**config.mk**
```make
export PLATFORM = asap7
export DESIGN_NAME = hazard_stall_unit
export DESIGN_NICKNAME = d
export VERILOG_FILES = /design/src/rtl/hazard_stall_unit_pkg.sv /design/src/rtl/hazard_stall_unit_sat_counter.sv /design/src/rtl/hazard_stall_unit.sv
export SDC_FILE = /design/constraint.sdc
export NUM_CORES = 1
export LEC_CHECK = 0
export BUFFER_PORTS_ARGS = -buffer_cell BUFx3_ASAP7_75t_R
export CORE_UTILIZATION = 49
export CORNER = WC
export CTS_CLUSTER_SIZE = 25
export DETAILED_ROUTE_END_ITERATION = 12
export GPL_TIMING_DRIVEN = 0
export PLACE_DENSITY = 0.78
export SETUP_SLACK_MARGIN = 40.0
export SLEW_MARGIN = 20
export SYNTH_ARGS = -nofsm -noshare
export SYNTH_HDL_FRONTEND = slang
export SYNTH_HIERARCHICAL = 1
export SYNTH_MINIMUM_KEEP_SIZE = 0
export SYNTH_SLANG_ARGS = --single-unit
```
**constraint.sdc**
```tcl
# times in ps, capacitances in fF
create_clock -name clk_i -period 522 [get_ports clk_i]
set_input_delay 52.2 -clock clk_i [delete_from_list [all_inputs] [get_ports clk_i]]
set_output_delay 52.2 -clock clk_i [all_outputs]
set_load 5 [all_outputs]
```
**src/rtl/hazard_stall_unit_pkg.sv**
```systemverilog
// hazard_stall_unit_pkg
//   Shared pipeline definitions for the hazard/stall control block:
//   - hsu_state_e            : FSM state encoding (RUN, MEM_WAIT, HALT)
//   - DEFAULT_TIMEOUT_CYCLES : MEM_WAIT cycles before a memory timeout
//   - DEFAULT_CNT_W          : default width of the stall statistics counter
//   - reg_hazard()           : non-zero destination register matches an ID source
package hazard_stall_unit_pkg;

  typedef enum logic [1:0] {
    ST_RUN      = 2'd0,
    ST_MEM_WAIT = 2'd1,
    ST_HALT     = 2'd2
  } hsu_state_e;

  localparam int unsigned DEFAULT_TIMEOUT_CYCLES = 255;
  localparam int unsigned DEFAULT_CNT_W          = 16;

  // Register 0 is hard-wired to zero, so a write to it never creates a hazard.
  function automatic logic reg_hazard(input logic [4:0] dst,
                                      input logic [4:0] src_a,
                                      input logic [4:0] src_b);
    return (dst != 5'd0) && ((dst == src_a) || (dst == src_b));
  endfunction

endpackage

```
**src/rtl/hazard_stall_unit_sat_counter.sv**
```systemverilog
// sat_counter
//   Parameterized-width incrementer that sticks at all-ones.
//   Ports:
//     clk_i   : clock, rising edge
//     rst_i   : asynchronous active-low reset, clears the count
//     inc_i   : increment request for this cycle
//     count_o : current count (registered)
module sat_counter #(
  parameter int unsigned W = 16
) (
  input  logic         clk_i,
  input  logic         rst_i,
  input  logic         inc_i,
  output logic [W-1:0] count_o
);

  logic [W-1:0] count_q;
  logic [W-1:0] count_d;

  always_comb begin
    count_d = count_q;
    if (inc_i && (count_q != '1)) begin
      count_d = count_q + 1'b1;
    end
  end

  always_ff @(posedge clk_i or negedge rst_i) begin
    if (!rst_i) begin
      count_q <= '0;
    end else begin
      count_q <= count_d;
    end
  end

  assign count_o = count_q;

endmodule

```
**src/rtl/hazard_stall_unit.sv**
```systemverilog
// hazard_stall_unit
//   Pipeline hazard / stall controller. A three-state FSM (RUN, MEM_WAIT,
//   HALT) handles data-memory waits and timeouts; in RUN it also detects
//   load-use and branch data hazards and requests branch flushes. All
//   control outputs are combinational (Mealy) from state and inputs.
//   Ports:
//     clk_i, rst_i                      : clock, async active-low reset
//     IDEX_* / EXMEM_* / IFID_*, Branch_i : pipeline register info
//     DMem_req_i, DMem_ready_i          : data-memory handshake
//     PCWrite_o, IFIDWrite_o            : PC / IF-ID register enables
//     IDEX_Bubble_o, IFID_Flush_o       : bubble insertion / IF-ID flush
//     MemStall_o, Timeout_o             : memory freeze / timeout flags
//     StallCount_o                      : saturating count of PC-stall cycles
module hazard_stall_unit
  import hazard_stall_unit_pkg::*;
#(
  parameter int unsigned TIMEOUT_CYCLES = DEFAULT_TIMEOUT_CYCLES,
  parameter int unsigned CNT_W          = DEFAULT_CNT_W
) (
  input  logic             clk_i,
  input  logic             rst_i,
  input  logic             IDEX_MemRead_i,
  input  logic             IDEX_RegWrite_i,
  input  logic [4:0]       IDEX_RegisterRt_i,
  input  logic [4:0]       IDEX_RegisterRd_i,
  input  logic             EXMEM_MemRead_i,
  input  logic [4:0]       EXMEM_RegisterRd_i,
  input  logic [4:0]       IFID_RegisterRs_i,
  input  logic [4:0]       IFID_RegisterRt_i,
  input  logic             Branch_i,
  input  logic             DMem_req_i,
  input  logic             DMem_ready_i,
  output logic             PCWrite_o,
  output logic             IFIDWrite_o,
  output logic             IDEX_Bubble_o,
  output logic             IFID_Flush_o,
  output logic             MemStall_o,
  output logic             Timeout_o,
  output logic [CNT_W-1:0] StallCount_o
);

  // The wait counter only ever holds 0 .. TIMEOUT_CYCLES-1; the cycle that
  // would make it reach TIMEOUT_CYCLES moves the FSM to HALT instead.
  localparam int unsigned WAIT_W = (TIMEOUT_CYCLES < 2) ? 1 : $clog2(TIMEOUT_CYCLES);
  localparam logic [WAIT_W-1:0] WAIT_LAST = WAIT_W'(TIMEOUT_CYCLES - 1);

  hsu_state_e        state_q, state_d;
  logic [WAIT_W-1:0] wait_cnt_q, wait_cnt_d;

  logic data_stall;
  logic run_rules;
  logic pc_write, ifid_write, bubble, flush, mem_stall, timeout;

  // Data hazards: load-use in EX, branch on an ALU result in EX, and branch
  // on a load still in MEM (the latter gives the second stall cycle of a
  // load-then-branch pair).
  assign data_stall =
      (IDEX_MemRead_i && reg_hazard(IDEX_RegisterRt_i, IFID_RegisterRs_i, IFID_RegisterRt_i)) ||
      (Branch_i && IDEX_RegWrite_i &&
       reg_hazard(IDEX_RegisterRd_i, IFID_RegisterRs_i, IFID_RegisterRt_i)) ||
      (Branch_i && EXMEM_MemRead_i &&
       reg_hazard(EXMEM_RegisterRd_i, IFID_RegisterRs_i, IFID_RegisterRt_i));

  always_comb begin
    state_d    = state_q;
    wait_cnt_d = '0;
    run_rules  = 1'b0;
    pc_write   = 1'b1;
    ifid_write = 1'b1;
    bubble     = 1'b0;
    flush      = 1'b0;
    mem_stall  = 1'b0;
    timeout    = 1'b0;

    unique case (state_q)
      ST_RUN: begin
        if (DMem_req_i && !DMem_ready_i) begin
          pc_write   = 1'b0;
          ifid_write = 1'b0;
          mem_stall  = 1'b1;
          state_d    = ST_MEM_WAIT;
        end else begin
          run_rules = 1'b1;
        end
      end
      ST_MEM_WAIT: begin
        if (!DMem_ready_i) begin
          pc_write   = 1'b0;
          ifid_write = 1'b0;
          mem_stall  = 1'b1;
          if (wait_cnt_q == WAIT_LAST) begin
            state_d = ST_HALT;
          end else begin
            wait_cnt_d = wait_cnt_q + 1'b1;
          end
        end else begin
          // Access completes: this cycle already behaves like RUN.
          run_rules = 1'b1;
          state_d   = ST_RUN;
        end
      end
      ST_HALT: begin
        pc_write   = 1'b0;
        ifid_write = 1'b0;
        mem_stall  = 1'b1;
        timeout    = 1'b1;
      end
      default: begin
        state_d = ST_RUN;
      end
    endcase

    if (run_rules) begin
      if (data_stall) begin
        pc_write   = 1'b0;
        ifid_write = 1'b0;
        bubble     = 1'b1;
      end else if (Branch_i) begin
        flush = 1'b1;
      end
    end

    // Outputs follow reset immediately, independent of the clock.
    if (!rst_i) begin
      pc_write   = 1'b0;
      ifid_write = 1'b0;
      bubble     = 1'b1;
      flush      = 1'b0;
      mem_stall  = 1'b0;
      timeout    = 1'b0;
    end
  end

  always_ff @(posedge clk_i or negedge rst_i) begin
    if (!rst_i) begin
      state_q    <= ST_RUN;
      wait_cnt_q <= '0;
    end else begin
      state_q    <= state_d;
      wait_cnt_q <= wait_cnt_d;
    end
  end

  sat_counter #(
    .W(CNT_W)
  ) u_stall_cnt (
    .clk_i   (clk_i),
    .rst_i   (rst_i),
    .inc_i   (!pc_write),
    .count_o (StallCount_o)
  );

  assign PCWrite_o     = pc_write;
  assign IFIDWrite_o   = ifid_write;
  assign IDEX_Bubble_o = bubble;
  assign IFID_Flush_o  = flush;
  assign MemStall_o    = mem_stall;
  assign Timeout_o     = timeout;

endmodule

```
# Word level (Yosys, flattened, before mapping)
# Cells that the tools add are included.
dict set report totals {
  inputBits 33
  output_inout_bits 22
  regBits 26
}
dict set report op_classes {
  n_bitwise 1
  n_eq_ne 12
  n_reduce_logical 22
  muxes 27
  add_sub_neg 2
}
# op count
set op_table {}
lappend op_table {{5-bit == test} 6}
lappend op_table {{8-bit 2-to-1 mux} 3}
lappend op_table {{1-bit 2-to-1 mux} 17}
lappend op_table {{16-bit by 1-bit adder with 16-bit output, second input constant} 1}
lappend op_table {{16-bit != test, second input constant} 1}
lappend op_table {{5-bit nonzero test} 3}
lappend op_table {{1-bit logical AND} 10}
lappend op_table {{8-bit by 1-bit adder with 8-bit output, second input constant} 1}
lappend op_table {{8-bit == test, second input constant} 1}
lappend op_table {{2-bit 2-to-1 mux} 3}
lappend op_table {{1-bit case mux with 3 select lines} 2}
lappend op_table {{2-bit case mux with 3 select lines} 1}
lappend op_table {{1-bit logical OR} 5}
lappend op_table {{3-bit != test, second input constant} 1}
lappend op_table {{3-bit AND reduction} 1}
lappend op_table {{2-bit by 1-bit == test with 1-bit output, second input constant} 1}
lappend op_table {{2-bit == test, second input constant} 1}
lappend op_table {{1-bit logical NOT} 2}
lappend op_table {{2-bit logical NOT} 1}
lappend op_table {{2-bit != test, second input constant} 1}
lappend op_table {{1-bit case mux with 2 select lines} 1}
lappend op_table {{1-bit NOT} 1}

# Longest topological paths before layout
# Gate-level depths: netlist of the first run.
dict set report depth {
  word_depth 11
  depth_mapped 10
  depth_no_buf 9
}

# Modules after synthesis
# The synthesis of the first run kept the hierarchy.
# module area_per_inst_um2 instances cells_per_inst seq_area_each_um2
set modules_own_cells {}
lappend modules_own_cells {hazard_stall_unit 15.017 1 101 3.791}
lappend modules_own_cells {sat_counter 12.101 1 79 6.065}

# Worst setup path after synthesis of the first run
# Ideal clock, no wire load.
dict set report synth_timing {
  path_type {register to register}
  from {register state_q[0]}
  to {register u_stall_cnt.count_q[5] (netlist: u_stall_cnt/count_o[5])}
  stages_incl_launch_ff 10
  period_less_slack_ps 535.4
  required_time_ps 487.2
  arrival_time_ps 500.7
  slack_ps -13.4
  path_cell_list {DFFASRHQNx1 INVx1 NOR2x1 OA21x2 OA21x2 OAI21x1 INVx1 OR4x1 OR4x1 XNOR2x2}
}
dict set report synth_via {
  elab_chain_len 7
  word_cells_on_any_way 10
  cone_classes {2 x eq/ne; 5 x mux; 3 x reduce/logical}
}
# item line
set synth_rtl {}
lappend synth_rtl {{start: declaration} hazard_stall_unit.sv:47} ;# hsu_state_e state_q, state_d;
lappend synth_rtl {{start signal: assignment} hazard_stall_unit.sv:139} ;# state_q <= state_d;
lappend synth_rtl {{2-bit == test (tied with other cells)} hazard_stall_unit.sv:75} ;# unique case (state_q)
lappend synth_rtl {{1-bit case mux with 3 select lines} hazard_stall_unit.sv:75}
lappend synth_rtl {{1-bit 2-to-1 mux} hazard_stall_unit.sv:114} ;# if (data_stall) begin
lappend synth_rtl {{1-bit 2-to-1 mux (*)} hazard_stall_unit.sv:113} ;# if (run_rules) begin
lappend synth_rtl {{1-bit 2-to-1 mux (*)} hazard_stall_unit.sv:124} ;# if (!rst_i) begin
lappend synth_rtl {{1-bit logical NOT (*)} hazard_stall_unit.sv:149} ;# .inc_i (!pc_write),
lappend synth_rtl {{1-bit logical AND (*)} hazard_stall_unit_sat_counter.sv:22} ;# if (inc_i && (count_q != '1)) begin
lappend synth_rtl {{end signal: assignment} hazard_stall_unit_sat_counter.sv:31} ;# count_q <= count_d;
lappend synth_rtl {{end: declaration} hazard_stall_unit_sat_counter.sv:17} ;# logic [W-1:0] count_q;
# Every way passes the cells marked *; elsewhere a longest branch is shown, timed or not.
# A chain may end at the register's enable or synchronous reset.

# Worst setup path in the final report of the first run
# Ends and elaborated chain as after synthesis.

==> results of run 1 <==
## repair_timing
action | CTS | global route
gates resized for setup | 0 | 1
pin swaps | 3 | 6
setup endpoints to repair | 15 | 10
endpoints found under the hold margin | 27 | 3
hold buffers | 2 | 1
setup buffers | 4 | 5
## cells by family (layout without fill, tap and decap cells)
family	count (synthesis)	count (layout)	share of synthesized area, %
AND/OR/NAND/NOR	62	62	24.6
AO/OA/AOI/OAI	24	24	9.57
flip-flops	26	26	36.3
other	2	26	0.323
buffers and inverters	25	95	4.73
XOR/XNOR	41	41	24.5
## worst register-to-register path, delay by kind of cell (launching register included)
kind                      cells  stage delay, ps
and+or+nand+nor               3             153
buffers and inverters         2              41
AOI/OAI and AO/OA             3              99
DFF                           1             114
xor gates and xnor gates      1              45
## power by group through the flow
stage | Clock (W) | Sequential (W) | Combinational, W
6_report | 0.0000232 | 0.0000305 | 0.0000201
5_1_grt | 0.0000251 | 0.0000305 | 0.0000209
4_1_cts | 0.0000234 | 0.0000305 | 0.0000198
3_5_place_dp | 0 | 0.0000315 | 0.0000196
3_3_place_gp | 0 | 0.0000315 | 0.0000195
2_1_floorplan | 0 | 0.0000315 | 0.0000111
## synth_stat cells (all sizes together), types with 4 or more instances
cell type	count
XNOR2	39
DFFASRHQN	26
INV	21
OR3	12
OA21	10
OR4	10
AND3	8
OAI21	8
AND5	6
NAND2	5
OR5	5
AND2	4
BUF	4
NOR2	4
NOR3	4
## layer usage
layer  vias to the layer above  GRT usage, %  share of wire [%]
M5                           0          4.16                7.6
M4                          42          1.99                8.0
M1                         777             -                  -
M3                         114          14.8                 50
M2                        1096          15.0                 34
M7                           -             0                  0
M6                           0             0                  0
## layout make-up
type	count	share of cell area (%)
Sequential cell	26	27.6
Clock buffer	4	1.10
Inverter	21	2.65
Tie cell	26	3.18
Timing Repair Buffer	66	15.7
Multi-Input combinational cell	127	44.4
Buffer	4	1.02
Tap cell	54	4.40
## registers in the layout, summed over array words and instances, names as in the netlist
register             flops
u_stall_cnt/count_o     16
state_q                  2
wait_cnt_q               8
## path summary, 6_finish.rpt
path,from,to,slack (ps),depth (start not counted)
worst max-delay path,state_q[0],u_stall_cnt/count_o[5],45,9
worst min-delay path,rst_i,u_stall_cnt/count_o[13],21,3
worst max register to register,state_q[0],u_stall_cnt/count_o[5],45,9
worst min register to register,u_stall_cnt/count_o[15],u_stall_cnt/count_o[15],86,1
max in group asynchronous,rst_i,u_stall_cnt/count_o[9],451,3
min in group clk_i,DMem_ready_i,state_q[1],22,4
## per-stage QoR
stage               total power (W)  cells  setup WS, ps  util, %  hold WS [ps]
floorplan                 0.0000426    204          15.1        -          24.0
global placement          0.0000510    312         -19.5     63.9          79.0
detailed placement        0.0000511    312         -20.9     63.9          78.2
CTS                       0.0000736    322          25.9     65.5          2.22
global route              0.0000764    328          30.1     66.3          15.7
finish                    0.0000737    328          44.7     66.3          20.9
==> metrics.txt, run 1 <==
outcome=complete, no violations; share of cells above drive strength 1=slightly above 50%; dpl hpwl=420 microns; Int Pwr=0.0000520 W; CP arrival=527 ps; CTS Sinks=26; Area growth, synth to finish=31.9%; CTS buffer count=3; register area=9.86 sq um; worst-path maximum fanout=5; DRC=0; max-slew violations=0; Largest delay share family, worst path=simple AND/OR/NAND/NOR gates; wire length per cell=between 1.5 and 2 microns; Post-Syn Instances=180; HP Class=input port to async pin; overall global routing resource usage=7.35%; CTS H-tree depth=1; number of maximum-capacitance violations=0; num rows=27; clock share of power=31.5%; Buf/Inv on CP=2; nature of the critical path startpoint=flip-flop; chip height=9.44 microns; Critical Path Sink Type=flip-flop; Async S/R FF share, synth=between 90% and 100%; Final min period=477 ps; skew final=9.00 ps; first drt pass iteration count=3; CP cell instances=INVx2 > NOR2x1 > OA21x2 > OA21x2 > OAI21x1 > INVx2 > OR4x1 > OR4x1 > XNOR2x2; TritonCTS clock tree=built; routed vias/inst=approximately 6.2; Worst-Margin Slew=144 ps; pin count of the biggest net entering global routing=32; # IOs=55; 1st-iter DRT viols=52; post-route antenna net violation count=0; clock latency on the worst-skew pair=76 ps; total vias in the final route=2,029; CTS Root Cell=BUFx2; sw power=0.0000213 W; core area=53.9 sq um; WL final=between 500 and 600 microns; synthesized area=27.1 sq um; synth warn=33; top_reg_cell synth=DFFASRHQNx1; Max stage delay on crit path=around 110 ps; sequential share of power=41.3%; post-route design area=between 30 and 40 sq um; Buffers on Ports=54; Hold Vio Cnt, Final=0; n_diodes=0; synth unique cells=29; Slew headroom=55.0%; Filler cells=between 200 and 300; post-synth top area cell=DFFASRHQNx1; Initial Utilization=50.3%; top cells by area, synth=DFFASRHQNx1, XNOR2x2, OA21x2, OR4x1, OR3x1; Switching Share=28.9%; Combinational Power Share=a little over a quarter; vias in the first global route=roughly 2,000; Worst EP required=roughly 570 ps; first-pass GRT wire length=851 microns; total grt overflow=0; static leakage=433 nW; Max clock buf depth=2; Yosys reg bits=26; sequential share of the synthesized area=36.3%; wire length on M4=around 41 microns; Final setup viols=0; clock transition at the registers of the reported paths=68 ps; Post-DP Area=34.5 sq um; routability congestion estimate from global placement=0.545; WL M2=172 microns; Fmax achieved=2100 MHz; fin crit share=between 90% and 100%; Avg Cell Area, Syn=0.151 sq um; power per standard cell area=between 2000 and 2500 nW/um^2; M3 wire len=258 microns; most frequent cells in the layout=BUFx3, XNOR2x2, DFFASRHQNx1, TIEHIx1, INVx1; RSZ-0062 raised after global routing=true; Crit Path Class=flip-flop to flip-flop; CP max stage cell=DFFASRHQNx1; Max IR drop VDD=671 uV; post-route setup TNS=0 ps; Synth top area share=approximately 36%; Multi-input gate area=15.9 sq um; commonest non-fill, non-tap cell in the layout=BUFx3; nets=~310; die width=9.44 microns; Die Area=about 89 sq um
No activity file was read; power rests on OpenSTA's default activity.
==> run 2: changes to the inputs <==
--- a/config.mk
+++ b/config.mk
@@ -6,12 +6,11 @@
 export NUM_CORES = 1
 export LEC_CHECK = 0
 export BUFFER_PORTS_ARGS = -buffer_cell BUFx3_ASAP7_75t_R
-export CORE_UTILIZATION = 49
+export CORE_UTILIZATION = 31
 export CORNER = WC
 export CTS_CLUSTER_SIZE = 25
 export DETAILED_ROUTE_END_ITERATION = 12
 export GPL_TIMING_DRIVEN = 0
-export PLACE_DENSITY = 0.78
 export SETUP_SLACK_MARGIN = 40.0
 export SLEW_MARGIN = 20
 export SYNTH_ARGS = -nofsm -noshare
==> run 2 against run 1 <==
Compared with the run above:
- wire length stayed put
- non-clock buffer count is 3 lower
- via count is 5.5% lower
- global-route usage is 2.3 points lower
- critical path depth stayed put
- sequential share of layout area hardly changed
- combinational power hardly changed
- critical path type unchanged
- largest cell class unchanged
- largest power group unchanged
- highest routed layer unchanged
==> metrics.txt, run 2 (same netlist as run 1, synthesis figures left out) <==
HP Class=input port to async pin; share of cells above drive strength 1=50.7%; Max stage delay on crit path=about 110 ps; pin count of the biggest net entering global routing=32; post-route design area=around 36 sq um; first-pass GRT wire length=approximately 840 microns; Worst-Margin Slew=144 ps; CTS buffer count=3; Slew headroom=55.0%; routability congestion estimate from global placement=around 0.5; clock latency on the worst-skew pair=about 73 ps; num rows=34; Final min period=roughly 480 ps; fin crit share=91.3%; commonest non-fill, non-tap cell in the layout=BUFx3; CP max stage cell=DFFASRHQNx1; total vias in the final route=1,917; power per standard cell area=1890 nW/um^2; total grt overflow=0; RSZ-0062 raised after global routing=true; vias in the first global route=between 1,500 and 2,000; wire length per cell=about 1.5 microns; post-route setup TNS=0 ps; Crit Path Class=flip-flop to flip-flop; n_diodes=0; worst-path maximum fanout=5; Critical Path Sink Type=flip-flop; sequential share of power=44.9%; chip height=11.4 microns; Die Area=129 sq um; FF-to-FF Start=state_q[0]; sw power=0.0000205 W; 1st-iter DRT viols=15; Fmax achieved=2100 MHz; placed insts=326; outcome=complete, no violations; first drt pass iteration count=2; Combinational Power Share=around 29%; dpl hpwl=~430 microns; CTS Sinks=26; Max IR drop VDD=between 500 and 600 uV; Non-Filler Instances=approximately 340; static leakage=425 nW; Core Util, Final=a little over two fifths; Final setup viols=0; post-route antenna net violation count=0; nature of the critical path startpoint=flip-flop; Worst Setup SP=state_q[0]; nets=305; CTS Root Cell=BUFx2; number of maximum-capacitance violations=0; power consumption=roughly 0.000068 W; most frequent cells in the layout=BUFx3, XNOR2x2, DFFASRHQNx1, TIEHIx1, INVx1; clock share of power=25.8%; core area=85.3 sq um; Switching Share=30.2%; overall global routing resource usage=under 10%; CTS H-tree depth=1; routed vias/inst=5.67; Max clock buf depth=2; CP arrival=525 ps; # IOs=55; skew final=7.81 ps; die width=11.4 microns; Area growth, synth to finish=31.9%; Largest register FFs=16; clock transition at the registers of the reported paths=64 ps; CP cell instances=INVx2 > NOR2x1 > OA21x2 > OA21x2 > OAI21x1 > INVx2 > OR4x1 > OR4x1 > XNOR2x2; Buffers on Ports=54; Initial Utilization=31.8%; max-slew violations=0; Post-DP Area=roughly 35 sq um; TritonCTS clock tree=built; WL final=roughly 510 microns; Worst EP required=570 ps; DRC=0; Int Pwr=0.0000469 W; Hold Vio Cnt, Final=0
run 2: power by group through the flow:
stage | Sequential (W) | Combinational, W | Clock, W
floorplan | 0.0000315 | 0.0000111 | 0
global placement | 0.0000315 | 0.0000194 | 0
detailed placement | 0.0000315 | 0.0000196 | 0
CTS | 0.0000305 | 0.0000198 | 0.0000181
global route | 0.0000305 | 0.0000207 | 0.0000194
finish | 0.0000304 | 0.0000198 | 0.0000175
run 2: final timing paths:
path	end	slack [ps]	depth (start not counted)
setup reg to reg	u_stall_cnt/count_o[5]	45	9
setup / recovery	u_stall_cnt/count_o[5]	45	9
hold / removal	u_stall_cnt/count_o[13]	4	2
hold reg to reg	u_stall_cnt/count_o[15]	85	1
min in group clk_i	state_q[1]	26	4
max in group asynchronous	u_stall_cnt/count_o[11]	473	2
run 2: critical path, delay by kind of cell (launching register included):
family | cells | cell delay [ps]
and+or+nand+nor | 3 | 152
buffers and inverters | 2 | 41
xor gates and xnor gates | 1 | 46
DFF | 1 | 113
AOI/OAI and AO/OA | 3 | 98
run 2: timing repair:
action | 4_1_cts | 5_1_grt
endpoints found under the setup margin | 14 | 8
endpoints found under the hold margin | 26 | 1
hold buffers | 1 | 1
setup buffers | 5 | 2
cloned | 0 | 0
resized for setup | 0 | 1
pin swaps | 3 | 4
run 2: area by class of cell:
cell class / count / area (sq um)
multi-input cells: 127 / 15.9
tie cells: 26 / 1.14
inverters: 21 / 0.948
flip-flops and latches: 26 / 9.86
repair buffers: 63 / 5.38
clock buffers: 3 / 0.219
well taps: 68 / 1.98
plain buffers: 4 / 0.365
fillers: 437 / 49.5
run 2: routing by layer:
metal  wire length (microns)  vias up  GRT usage, %
M1                         -      768             -
M2                       185     1046          10.4
M3                       234       91          9.50
M4                        77       12          3.64
M5                        15        0          1.39
M6                         0        0             0
M7                         0        -             0
run 2: stage by stage:
| step | hold WS [ps] | worst slack [ps] |
|---|---|---|
| 5_1_grt | 4.86 | 33.7 |
| 4_1_cts | 1.33 | 27.4 |
| 3_5_place_dp | 80.9 | -22.0 |
| 3_3_place_gp | 80.1 | -21.2 |
| 2_1_floorplan | 24.0 | 15.1 |
| 6_report | 4.06 | 45.4 |
==> run 3: changes to the inputs <==
--- a/config.mk
+++ b/config.mk
@@ -6,11 +6,15 @@
 export NUM_CORES = 1
 export LEC_CHECK = 0
 export BUFFER_PORTS_ARGS = -buffer_cell BUFx3_ASAP7_75t_R
+export CELL_PAD_IN_SITES_DETAIL_PLACEMENT = 0
+export CELL_PAD_IN_SITES_GLOBAL_PLACEMENT = 1
 export CORE_UTILIZATION = 31
 export CORNER = WC
+export CTS_BUF_LIST = BUFx8_ASAP7_75t_R
 export CTS_CLUSTER_SIZE = 25
 export DETAILED_ROUTE_END_ITERATION = 12
 export GPL_TIMING_DRIVEN = 0
+export PLACE_DENSITY_LB_ADDON = 0.1
 export SETUP_SLACK_MARGIN = 40.0
 export SLEW_MARGIN = 20
 export SYNTH_ARGS = -nofsm -noshare
==> run 3 against run 2 <==
Compared with the run above:
- global-route usage rose by 0.33 points
- clock skew fell by 3.7 ps
- register-to-register slack improved by 5 ps
- non-clock buffer count fell by 2
- utilization rose by 0.36 points
- combinational power barely moved
- via count rose by 0.37%
- hold slack got worse by 2.9 ps
- critical path depth did not move
- count of clock-buffer cells in the layout did not move
- final area rose by 0.86%
- wire length rose by 5.7%
- largest power group is now the clock network
==> metrics.txt, run 3 (same netlist as run 1, synthesis figures left out) <==
Worst-Margin Slew=151 ps; nature of the critical path startpoint=flip-flop; nets=303; pin count of the biggest net entering global routing=32; total vias in the final route=1,924; Final setup viols=0; HP Class=input port to async pin; wire length per cell=around 1.6 microns; clock transition at the registers of the reported paths=~28 ps; Worst EP required=between 500 and 600 ps; reg2reg setup slack=51 ps; routed vias/inst=5.71; Die Area=129 sq um; vias in the first global route=1,925; CP arrival=509 ps; register area=a little under 10 sq um; first drt pass iteration count=4; Slew headroom=52.8%; first-pass GRT wire length=886 microns; Post-DP Area=34.9 sq um; Multi-input gate area=15.9 sq um; RSZ-0062 raised after global routing=true; DRC=0; TritonCTS clock tree=built; CTS Sinks=26; num rows=34; placed insts=326; Critical Path Sink Type=flip-flop; max-slew violations=0; routability congestion estimate from global placement=slightly above 0.5; worst-path maximum fanout=4; CTS buffer count=3; Area growth, synth to finish=33.1%; WL final=540 microns; commonest non-fill, non-tap cell in the layout=BUFx3; power per standard cell area=2250 nW/um^2; Max stage delay on crit path=102 ps; Fmax achieved=2120 MHz; clock latency on the worst-skew pair=around 66 ps; Largest register FFs=16; FF-to-FF Start=state_q[0]; core area=85.3 sq um; most frequent cells in the layout=BUFx3, XNOR2x2, DFFASRHQNx1, TIEHIx1, INVx1; CTS H-tree depth=1; Worst Setup SP=state_q[0]; # IOs=55; CP cell instances=INVx2 > NOR2x1 > OA21x2 > OA21x2 > OAI21x1 > INVx2 > OR4x1 > OR4x1 > XNOR2x2; fin crit share=90.3%; CTS Root Cell=BUFx8; Core Util, Final=42.3%; overall global routing resource usage=5.37%; post-route design area=36.1 sq um; Buffers on Ports=54; Crit Path Class=flip-flop to flip-flop; number of maximum-capacitance violations=0; CP max stage cell=DFFASRHQNx1; dpl hpwl=437 microns; outcome=complete, no violations; skew final=4.11 ps; Initial Utilization=31.8%; post-route antenna net violation count=0; static leakage=435 nW; 1st-iter DRT viols=29; Max clock buf depth=2; Hold Vio Cnt, Final=0; n_diodes=0; die width=between 10 and 15 microns; total grt overflow=0; Max IR drop VDD=1170 uV; reg2reg end=u_stall_cnt/count_o[5]; power consumption=0.0000813 W; share of cells above drive strength 1=approximately 51%; Filler cells=497; Register-to-Register Path Depth=9; chip height=between 10 and 15 microns; Final min period=471 ps; Non-Filler Instances=337
[run 3: cell count changes in the layout (fill, tap and decap cells not counted), sizes merged]
cell / change
INV: +1
BUF: -2
[run 3: how the worst max path moves through the flow]
stage,depth (start not counted),end,slack (ps)
after floorplan,9,u_stall_cnt/count_o[5],15
after global placement,10,u_stall_cnt/count_o[5],-30
after detailed placement,10,u_stall_cnt/count_o[5],-29
after CTS,9,u_stall_cnt/count_o[5],41
after global routing,10,u_stall_cnt/count_o[10],30
final,9,u_stall_cnt/count_o[5],51
[run 3: area by class of cell]
cell class | instances | share of cell area (%)
flip-flops and latches | 26 | 27.3
inverters | 21 | 2.63
clock buffers | 3 | 1.45
tie cells | 26 | 3.15
clock inverters | 1 | 0.202
plain buffers | 4 | 1.01
multi-input cells | 127 | 44.0
repair buffers | 61 | 14.7
well taps | 68 | 5.49
[run 3: report_power, final]
| group | internal (W) | switching, W | leakage (nW) | total, W |
|---|---|---|---|---|
| clock | 0.0000160 | 0.0000150 | 11.0 | 0.0000310 |
| sequential | 0.0000306 | 0 | 59.8 | 0.0000307 |
| combinational | 0.0000116 | 0.00000773 | 364 | 0.0000197 |
[run 3: worst max-delay path, delay by kind of cell, from the launching register on]
family                 cells  cell delay [ps]
AND/OR/NAND/NOR            3              153
flip-flops                 1              102
buffers and inverters      2               43
XOR/XNOR                   1               45
AO/OA/AOI/OAI              3               99
[run 3: per-stage QoR]
step                hold WS [ps]  setup TNS [ps]  setup WS, ps
floorplan                   24.0               0          15.1
global placement            81.0            -142         -29.6
detailed placement          80.6            -149         -29.4
CTS                         4.22               0          40.5
global route                7.12               0          30.3
finish                      1.15               0          50.7
[run 3: what timing repair did]
action                                  in CTS  in global routing
hold buffers                                 0                  0
pin swaps                                    1                  5
gates resized for setup                      1                  0
endpoints found under the setup margin      14                  8
setup buffers                                3                  4
[run 3: per-layer routing]
metal  global-route usage [%]  wire length [microns]  vias to the layer above
M1                          -                      -                      765
M2                       12.5                    217                     1054
M3                       9.57                    245                       85
M4                       2.68                     55                       20
M5                       1.79                     21                        0
M6                          0                      0                        0
M7                          0                      0                        -
